**config.mk**
```make
export PLATFORM = ihp-sg13g2
export DESIGN_NAME = rv32i_fetch_queue
export DESIGN_NICKNAME = d
export VERILOG_FILES = /design/src/rtl/rv32i_fetch_queue.sv
export SDC_FILE = /design/constraint.sdc
export NUM_CORES = 1
export LEC_CHECK = 0
export BUFFER_PORTS_ARGS = -buffer_cell sg13g2_buf_2
export CELL_PAD_IN_SITES_DETAIL_PLACEMENT = 0
export CELL_PAD_IN_SITES_GLOBAL_PLACEMENT = 2
export CORE_MARGIN = 20
export CORE_UTILIZATION = 48
export CTS_BUF_LIST = sg13g2_buf_8
export CTS_CLUSTER_SIZE = 6
export DETAILED_ROUTE_END_ITERATION = 6
export PLACE_DENSITY = 0.86
export SYNTH_ARGS = -nofsm -noshare
export SYNTH_HDL_FRONTEND = slang
export SYNTH_SLANG_ARGS = --single-unit
```
**constraint.sdc**
```tcl
create_clock -name clk -period 3.7 [get_ports clk]
set_input_delay 0.74 -clock clk [delete_from_list [all_inputs] [get_ports clk]]
set_output_delay 0.74 -clock clk [all_outputs]
set_load 0.05 [all_outputs]
```
**src/rtl/rv32i_fetch_queue.sv**
```systemverilog
// RV32I instruction-fetch stage: fetch PC, single-outstanding imem requests, prefetch queue.
// Optional performance counters are enabled with `define FETCH_PERF_CNT_EN.
module rv32i_fetch_queue #(
    parameter int unsigned     DPW       = 32,
    parameter int unsigned     ADW       = 32,
    parameter logic [ADW-1:0]  RESET_PC  = '0,
    parameter int unsigned     QDEPTH    = 4,
    parameter logic [DPW-1:0]  NOP_INSTR = 'h13
) (
    input  logic           clk,
    input  logic           rst,
    input  logic           flushF,
    input  logic [ADW-1:0] PCNext,
    input  logic           stallF,
    output logic           imem_req,
    output logic [ADW-1:0] imem_addr,
    input  logic           imem_ack,
    input  logic [DPW-1:0] imem_rdata,
    output logic           instr_valid,
    output logic [ADW-1:0] PCF,
    output logic [DPW-1:0] instr
`ifdef FETCH_PERF_CNT_EN
  , output logic [31:0]    perf_fetched,
    output logic [31:0]    perf_bubble
`endif
);

    localparam int unsigned PW = $clog2(QDEPTH);
    localparam int unsigned CW = PW + 1;

    typedef enum logic {IDLE, WAIT} state_t;

    state_t          state_q, state_d;
    logic [ADW-1:0]  fpc_q, fpc_d;
    logic [ADW-1:0]  addr_q, addr_d;
    logic            discard_q, discard_d;
    logic [PW-1:0]   wr_ptr_q, wr_ptr_d;
    logic [PW-1:0]   rd_ptr_q, rd_ptr_d;
    logic [CW-1:0]   count_q, count_d;
    logic [ADW-1:0]  pc_mem_q  [QDEPTH];
    logic [DPW-1:0]  dat_mem_q [QDEPTH];
    logic            push, pop;

    assign imem_req    = (state_q == WAIT);
    assign imem_addr   = addr_q;
    assign instr_valid = (count_q != '0);
    assign PCF         = instr_valid ? pc_mem_q[rd_ptr_q]  : fpc_q;
    assign instr       = instr_valid ? dat_mem_q[rd_ptr_q] : NOP_INSTR;

    always_comb begin
        state_d   = state_q;
        fpc_d     = fpc_q;
        addr_d    = addr_q;
        discard_d = discard_q;
        wr_ptr_d  = wr_ptr_q;
        rd_ptr_d  = rd_ptr_q;
        count_d   = count_q;
        push      = 1'b0;
        pop       = instr_valid && !stallF && !flushF;

        unique case (state_q)
            // A flush in IDLE defers issue one cycle so the new fpc is what goes out.
            IDLE: if (!flushF && count_q < CW'(QDEPTH)) begin
                state_d = WAIT;
                addr_d  = fpc_q;
            end
            WAIT: if (imem_ack) begin
                state_d   = IDLE;
                push      = !discard_q && !flushF;
                discard_d = 1'b0;
            end else if (flushF) begin
                discard_d = 1'b1;
            end
        endcase

        if (flushF) begin
            fpc_d    = PCNext & ~ADW'(3);
            rd_ptr_d = wr_ptr_q;
            count_d  = '0;
        end else begin
            if (push) begin
                fpc_d    = fpc_q + ADW'(4);
                wr_ptr_d = wr_ptr_q + PW'(1);
            end
            if (pop) begin
                rd_ptr_d = rd_ptr_q + PW'(1);
            end
            count_d = count_q + CW'(push) - CW'(pop);
        end
    end

    always_ff @(posedge clk) begin
        if (rst) begin
            state_q   <= IDLE;
            fpc_q     <= RESET_PC;
            addr_q    <= RESET_PC;
            discard_q <= 1'b0;
            wr_ptr_q  <= '0;
            rd_ptr_q  <= '0;
            count_q   <= '0;
        end else begin
            state_q   <= state_d;
            fpc_q     <= fpc_d;
            addr_q    <= addr_d;
            discard_q <= discard_d;
            wr_ptr_q  <= wr_ptr_d;
            rd_ptr_q  <= rd_ptr_d;
            count_q   <= count_d;
        end
    end

    // Pushed PC is the latched request address, which equals fpc whenever the word is kept.
    always_ff @(posedge clk) begin
        if (push) begin
            pc_mem_q[wr_ptr_q]  <= addr_q;
            dat_mem_q[wr_ptr_q] <= imem_rdata;
        end
    end

`ifdef FETCH_PERF_CNT_EN
    logic [31:0] perf_fetched_q, perf_bubble_q;

    always_ff @(posedge clk) begin
        if (rst) begin
            perf_fetched_q <= '0;
            perf_bubble_q  <= '0;
        end else begin
            if (pop && perf_fetched_q != '1) begin
                perf_fetched_q <= perf_fetched_q + 32'd1;
            end
            if (!instr_valid && !stallF && perf_bubble_q != '1) begin
                perf_bubble_q <= perf_bubble_q + 32'd1;
            end
        end
    end

    assign perf_fetched = perf_fetched_q;
    assign perf_bubble  = perf_bubble_q;
`endif

endmodule

```
==> impl_metrics.toml, run 1 <==
[grt]
grtUsageTotal = 0.0824
grt_overflow = 0
grt_pass1_wl_mm = 75.3
grt_pass1_vias = 10400
grt_antenna_before_repair = 0
grt_max_degree = 9

[synthesis]
ys_ff_latch = 319
yosys_warnings = 1
ys_types = 34
netlist_instances = 1112
yosysSeqAreaShare = 0.570
syn_area_um2 = 27400
syn_avg_cell_area_um2 = 24.7

[floorplanning]
dieHeight_um = 279
die_w_um = 279
core_um2 = 55900
initial_core_util = 0.490
nWellTaps = 0
die-area_um2 = 77800
rows = 62
io_pins = 167

[drt]
drtPass1Iterations = 4
wl_per_cell_um = 29.5
ant_nets = 0
vias = 9265
via_per_inst = 5.56
drt_iter0_drc = 281
wirelength_mm = 49.3
drc = 0

[sta]
drv_fanout = 0
finalCritPeriodShare = 0.711
fin_tns_setup_ns = 0
max_freq_mhz = 380
tightest_slew_ns = 0.400
max_slew_margin = 0.840
clock_skew_ns = 0.00633
rsz0062_at_grt = "false"
finalHoldViolations = 0
fin_ws_ns = 1.07
finalSetupViolCount = 0
slew_violations = 0
finalCriticalPeriod_ns = 2.63

[worst_setup_path]
critPathTopFamily = "buffers and inverters"
cp_data_required_time_ns = 2.96
worstSetupPathType = "reg2out"
crit_top_cell = "buf_1"
start_kind = "register"
slowest_delay_ns = 0.29
crit_slowest_cell = "inv_1"
path_cells = "nor3_2, inv_1, buf_1, buf_1, o21ai_1, buf_2"
endpoint_kind = "output port"
cp.arrival_ns = 1.89
critPathBufInv = 4
cp_max_fo = 8

[pwr]
pwr_density_cell_nw_per_um2 = 240
ir_worst_vdd_v = 0.00420
p_leak_uw = 1.65
power_uw = 7780

[cts]
cts_made_buffers = 63
cts_setup_buffers = 0
tritoncts = "built"
insertion_delay_ns = 0.30
cts_hold_buf = 0
clockBufferDepth = 3
cts_root_buf = "buf_8"
clkSinkCount = 319
cts_max_level = 3
post_cts_resize_count = 0
clk_pin_slew_worst_paths_ns = 0.03

[placement]
place_congestion = 0.499
portBuffers = 160
place_ws_ns = 1.16
dpl.hpwl_mm = 37.8

[job]
maxCapViolations = 0

[status]
status = "finished clean"

[finish]
nNetsFinal = 1734
drive_gt1_frac = 0.143
antennaDiodeCount = 0
areaGrowthSynthToFinish_pct = 18.3

[worst_hold_path]
hp-class = "reg2reg"
==> cell families after synthesis <==
group           after synthesis  share of synthesized area
buf+inv                     109                     0.0418
flops                       319                      0.570
simple gates                239                     0.0758
mux                         346                      0.274
xor+xnor                     24                     0.0127
compound gates               73                     0.0251
other cells                   2                   0.000529
==> flip-flops by register name (all words and copies together) (netlist names), named ones only <==
name	count
count_q	3
dat_mem_q	128
discard_q	1
fpc_q	30
imem_addr	30
imem_req	1
pc_mem_q	120
rd_ptr_q	2
wr_ptr_q	2
==> layout by cell type, fill, tap and decap left out, drive strengths merged, types with 2 or more instances in the layout <==
cell / instances
nor2b: 9
mux4: 62
and3: 4
mux2: 284
nand3: 16
nand4: 12
xnor2: 9
buf: 330
tiehi: 319
nor4: 7
nor3: 20
a221oi: 3
nor2: 33
inv: 13
xor2: 15
or3: 2
tielo: 4
a21oi: 55
o21ai: 15
nand2: 90
and2: 39
or2: 4
dfrbpq: 319
==> final timing paths <==
| check | from | to | slack [ns] | depth (start not counted) |
|---|---|---|---|---|
| setup / recovery | count_q[2] | PCF[2] | 1.07 | 6 |
| hold / removal | discard_q | discard_q | 0.28 | 2 |
| setup reg to reg | imem_req | fpc_q[24] | 1.76 | 8 |
| hold reg to reg | discard_q | discard_q | 0.28 | 2 |
==> tightest hold or removal path, delay by kind of cell, from the launching register on <==
family	cells	cell delay, ns
AO/OA/AOI/OAI	1	0.04
flip-flops	1	0.17
AND/OR/NAND/NOR	1	0.03
==> stage by stage <==
stage	hold slack (ns)	instances	cell area, um^2	util
finish	0.284	1667	32400	0.580
global route	0.304	1667	32400	0.580
CTS	0.283	1667	32400	0.580
detailed placement	0.274	1600	30900	0.552
global placement	0.270	1600	30900	0.552
floorplan	0.259	1433	29700	-
==> power breakdown <==
| group | internal, uW | total, uW | switching [uW] |
|---|---|---|---|
| clock | 1290 | 2200 | 910 |
| combinational | 284 | 550 | 265 |
| sequential | 4930 | 5020 | 90.6 |
| total | 6510 | 7780 | 1270 |
==> routing by layer <==
| layer | up-vias | wire length [um] | track usage |
|---|---|---|---|
| Metal4 | 2 | 226 | 0 |
| Metal1 | 5086 | - | - |
| Metal5 | - | 3 | 0 |
| Metal3 | 38 | 22200 | 0.136 |
| Metal2 | 4139 | 26800 | 0.200 |
==> area by class of cell <==
cell class,count,area [um^2]
clock buffer,65,1530
clock inverter,2,16.3
fill,2824,23500
inverter,11,59.9
multi-input combinational,682,10600
sequential,319,15600
tie,323,2340
timing repair buffer,265,2220
==> cells in the mapped netlist, drive strengths merged <==
cell / count / share of area
a221oi: 3 / 0.0016
nor2: 33 / 0.0089
a21oi: 55 / 0.019
nand4: 12 / 0.0048
nor3: 20 / 0.0077
nand2: 90 / 0.024
tiehi: 1 / 0.00026
dfrbpq: 319 / 0.57
nand3b: 1 / 0.00046
inv: 11 / 0.0022
mux4: 62 / 0.086
nand3: 16 / 0.0053
buf: 98 / 0.040
and4: 1 / 0.00053
tielo: 1 / 0.00026
xor2: 15 / 0.0079
or2: 4 / 0.0013
or3: 2 / 0.00093
o21ai: 15 / 0.0050
xnor2: 9 / 0.0048
and2: 39 / 0.013
nor4: 7 / 0.0040
nand2b: 1 / 0.00033
and3: 4 / 0.0019
nor2b: 9 / 0.0030
mux2: 284 / 0.19
Power figures use the tool's default switching activity.
==> inputs of run 2 (changes only) <==
- CORE_UTILIZATION: 48 -> 40
- PLACE_DENSITY: 0.86 -> 0.76
- clock period: 3.7 -> 2.35 ns (I/O delays scaled with it)
==> run 2 against run 1 <==
Effect of this change: die area rose by 17%; combinational power is 59% higher; largest cell class unchanged; worst setup slack got worse by 0.82 ns; critical path depth up 1; core utilization is 9.5 points lower; flip-flop and latch count unchanged; total power rose by 58%; sequential power up 57%; largest power group unchanged.
==> impl_metrics.toml, run 2 (synthesized netlist as in run 1, its figures left out) <==
[sta]
finalCritPeriodShare = 0.892
fin_ws_ns = 0.253
slew_violations = 0
tightest_slew_ns = 0.445
finalSetupViolCount = 0
clock_skew_ns = 0.00955
finalCriticalPeriod_ns = 2.10
max_freq_mhz = 477
drv_fanout = 0
fin_tns_setup_ns = 0
finalHoldViolations = 0
max_slew_margin = 0.822
rsz0062_at_grt = "false"

[drt]
wl_per_cell_um = 31.1
routed-wl-metal3_mm = 24.0
drc = 0
route.metal4.wl_um = 210
vias = 9325
drtPass1Iterations = 4
wirelength_mm = 52.2
via_per_inst = 5.56
ant_nets = 0
drt-metal2-wl_mm = 27.9
drt_iter0_drc = 332

[finish]
largest_register_ffs = 128
final_cell_area_um2 = 32600
top_regs = "dat_mem_q (128), pc_mem_q (120)"
areaGrowthSynthToFinish_pct = 18.9
antennaDiodeCount = 0
largest_register = "dat_mem_q"
final_cell_mix = "dfrbpq_1 (319), tiehi (319), mux2_1 (284), buf_2 (184), nand2_1 (89)"
nNetsFinal = 1745
drive_gt1_frac = 0.159

[status]
status = "finished clean"

[floorplanning]
die-area_um2 = 91100
nWellTaps = 0
die_w_um = 302
initial_core_util = 0.408
dieHeight_um = 302
rows = 68
io_pins = 167
core_um2 = 67200

[pwr]
pwr_density_cell_nw_per_um2 = 377
ir_worst_vdd_v = 0.00491
netSwitchingPower_uw = 2050
comb_power_share = 0.071
pwr-share-clk = 0.287
p_leak_uw = 2.33
switching_share = 0.167
p_int_uw = 10200
p_seq_frac = 0.642

[grt]
grt_pass1_vias = 10500
grt_antenna_before_repair = 0
grt_overflow = 0
grt_pass1_wl_mm = 78.6
grt_max_degree = 9
grtUsageTotal = 0.0753

[cts]
post_cts_resize_count = 0
cts_made_buffers = 63
clk_pin_slew_worst_paths_ns = 0.03
cts_root_buf = "buf_8"
clockBufferDepth = 3
cts_setup_buffers = 0
tritoncts = "built"
insertion_delay_ns = 0.31
cts_hold_buf = 0
cts_max_level = 3
clkSinkCount = 319

[worst_setup_path]
crit_slowest_cell = "dfrbpq_1"
critPathBufInv = 5
cp_data_required_time_ns = 1.88
endpoint_kind = "output port"
cp.arrival_ns = 1.63
critPathTopFamily = "buffers and inverters"
rrSetupSlack_ns = 0.59
cp_max_fo = 8
slowest_delay_ns = 0.23
worstSetupPathType = "reg2out"
path_cells = "nor3_2, inv_1, buf_4, buf_4, buf_1, and2_1, buf_2"
crit_top_cell = "buf_4"
start_kind = "register"

[worst_hold_path]
hp-class = "reg2reg"

[placement]
place_ws_ns = 0.311
dpl.hpwl_mm = 38.9
portBuffers = 160
place_congestion = 0.502
post_dp_cell_area_um2 = 31000

[job]
maxCapViolations = 0
[run 2: cell types whose count changed in the layout (fill, tap and decap cells not counted)]
cell,delta
buf_2,+22
buf_1,-16
buf_4,+4
buf_8,+1
[run 2: worst reg2reg max path: cells and delay by family (launching register included)]
family | cells | stage delay [ns]
buffers and inverters | 2 | 0.57
DFF | 1 | 0.24
muxes | 1 | 0.22
and+or+nand+nor | 4 | 0.61
[run 2: path summary, 6_finish.rpt]
kind / to / cells after the start / startpoint
max: instr[26] / 7 / count_q[2]
min: discard_q / 2 / discard_q
max reg2reg: pc_mem_q[1][29] / 7 / imem_req
min reg2reg: discard_q / 2 / discard_q
[run 2: final cells by class]
| cell class | count | area (um^2) |
|---|---|---|
| fill | 3796 | 34600 |
| sequential | 319 | 15600 |
| multi-input combinational | 682 | 10600 |
| timing repair buffer | 276 | 2380 |
| tie | 323 | 2340 |
| clock buffer | 65 | 1530 |
| inverter | 11 | 59.9 |
| clock inverter | 2 | 16.3 |
[run 2: per-layer routing]
layer / vias up / part of all wire / track usage
Metal5: - / 0 / 0
Metal4: 0 / 0.0040 / 0
Metal3: 52 / 0.46 / 0.127
Metal2: 4160 / 0.54 / 0.179
Metal1: 5113 / - / -
[run 2: power groups by stage]
stage               Sequential, uW  Combinational [uW]  Clock, uW
finish                        7900                 874       3530
global placement              7970                 870          0
floorplan                     7940                 654          0
CTS                           7900                 884       3590
global route                  7930                 960       3790
detailed placement            7970                 877          0
[run 2: through the flow]
| stage | hold slack, ns | utilization | total power [uW] | instances |
|---|---|---|---|---|
| finish | 0.282 | 0.485 | 12300 | 1678 |
| detailed placement | 0.272 | 0.462 | 8850 | 1611 |
| global route | 0.294 | 0.485 | 12700 | 1678 |
| CTS | 0.281 | 0.485 | 12400 | 1678 |
| global placement | 0.269 | 0.462 | 8840 | 1611 |
| floorplan | 0.259 | - | 8600 | 1433 |
==> inputs of run 3 (changes only) <==
- CELL_PAD_IN_SITES_DETAIL_PLACEMENT: 0 -> 1
- CELL_PAD_IN_SITES_GLOBAL_PLACEMENT: 2 -> 1
- CORE_UTILIZATION: 40 -> 46
==> run 3 against run 2 <==
Effect of this change: non-clock buffer count fell by 3; cell count shrank 0.18%; clock power decreased by 1%; flip-flop and latch count stayed put; cell area about the same; wire length increased by 0.23%; clock skew hardly changed; critical path depth decreased by 1; critical endpoint is now PCF[21].
==> impl_metrics.toml, run 3 (synthesized netlist as in run 1, its figures left out) <==
[worst_setup_path]
cp_data_required_time_ns = 1.88
worstSetupPathType = "reg2out"
r2r-end = "pc_mem_q[2][27]"
endpoint_kind = "output port"
start_kind = "register"
critPathTopFamily = "buffers and inverters"
crit_top_cell = "buf_2"
cp_max_fo = 8
rrSetupSlack_ns = 0.48
worst_r2r_startpoint = "imem_req"
critPathBufInv = 4
slowest_delay_ns = 0.24
reg2regPathDepth = 6
path_cells = "nor3_2, inv_1, buf_2, buf_2, mux2_1, buf_2"
cp.arrival_ns = 1.69
crit_slowest_cell = "nor3_2"

[finish]
final_cell_mix = "dfrbpq_1 (319), tiehi (319), mux2_1 (284), buf_2 (177), buf_1 (90)"
top_regs = "dat_mem_q (128), pc_mem_q (120)"
drive_gt1_frac = 0.155
largest_register_ffs = 128
largest_register = "dat_mem_q"
utilization = 0.561
antennaDiodeCount = 0
areaGrowthSynthToFinish_pct = 18.8
nNetsFinal = 1742

[pwr]
ir_worst_vdd_v = 0.00854
pwr_density_cell_nw_per_um2 = 377
p_leak_uw = 1.63

[floorplanning]
dieHeight_um = 284
core_um2 = 58100
initial_core_util = 0.472
rows = 63
die_w_um = 284
nWellTaps = 0
io_pins = 167
die-area_um2 = 80700

[drt]
drt-metal2-wl_mm = 28.9
routed-wl-metal3_mm = 23.0
wirelength_mm = 52.3
route.metal4.wl_um = 304
drc = 0
via_per_inst = 5.65
wl_per_cell_um = 31.2
drtPass1Iterations = 4
ant_nets = 0
vias = 9469
drt_iter0_drc = 303

[status]
status = "finished clean"

[job]
maxCapViolations = 0

[sta]
slew_violations = 0
clock_skew_ns = 0.00972
fin_tns_setup_ns = 0
finalCriticalPeriod_ns = 2.16
rsz0062_at_grt = "false"
tightest_slew_ns = 0.452
finalSetupViolCount = 0
max_freq_mhz = 463
whs_ns = 0.286
finalCritPeriodShare = 0.919
finalHoldViolations = 0
max_slew_margin = 0.820
drv_fanout = 0

[worst_hold_path]
hold_end = "discard_q"
hp-class = "reg2reg"
min_path_cells = 2
worstHoldStart = "discard_q"

[cts]
tritoncts = "built"
cts_made_buffers = 63
post_cts_resize_count = 0
cts_root_buf = "buf_8"
insertion_delay_ns = 0.30
cts_max_level = 3
cts_setup_buffers = 0
clk_pin_slew_worst_paths_ns = 0.03
cts_hold_buf = 0
clkSinkCount = 319
clockBufferDepth = 3

[grt]
grt_overflow = 0
grt_pass1_wl_mm = 79.6
grt_max_degree = 9
grtUsageTotal = 0.0846
grt_pass1_vias = 10700
grt_antenna_before_repair = 0

[placement]
portBuffers = 160
place_congestion = 0.510
dpl.hpwl_mm = 40.1
-- run 3: cell count changes in the layout (fill, tap and decap cells not counted) --
cell / delta
buf_1: +3
buf_2: -7
buf_4: +1
-- run 3: layer usage --
metal   global-route usage  share of wire
Metal2               0.211           0.55
Metal4                   0         0.0058
Metal3               0.135           0.44
Metal5                   0              0
-- run 3: worst max-delay path by stage --
| stage | start | to | slack [ns] | cells after the start |
|---|---|---|---|---|
| 4_1_cts | count_q[2] | PCF[19] | 0.11 | 6 |
| 2_1_floorplan | register | PCF[7] | 0.76 | 5 |
| 3_5_place_dp | imem_ack | pc_mem_q[2][24] | 0.22 | 7 |
| 6_report | count_q[2] | PCF[21] | 0.19 | 6 |
| 3_3_place_gp | imem_ack | pc_mem_q[2][23] | 0.28 | 7 |
| 5_1_grt | count_q[2] | PCF[19] | 0.008 | 6 |
-- run 3: metrics by stage --
step                      cells  setup WS, ns  instance area, um^2  power [uW]
after floorplan            1433         0.764                29700        8600
after global placement     1608         0.281                31000        8830
after detailed placement   1608         0.224                31000        8850
after CTS                  1675         0.105                32600       12300
after global routing       1675       0.00807                32600       12600
final                      1675         0.189                32600       12300
-- run 3: power breakdown --
| group | internal (uW) | total [uW] | switching (uW) |
|---|---|---|---|
| combinational | 450 | 881 | 431 |
| sequential | 7770 | 7910 | 143 |
| clock | 2030 | 3490 | 1460 |
| total | 10200 | 12300 | 2030 |
-- run 3: cell type report --
class	count	area [um^2]
multi-input combinational	682	10600
inverter	11	59.9
clock inverter	2	16.3
sequential	319	15600
tie	323	2340
timing repair buffer	273	2360
fill	3467	25500
clock buffer	65	1530
-- run 3: worst min-delay path: stages (launching register included) --
cell,delay (ns)
dfrbpq_1,0.17
a21oi_1,0.05
nor2b_1,0.03
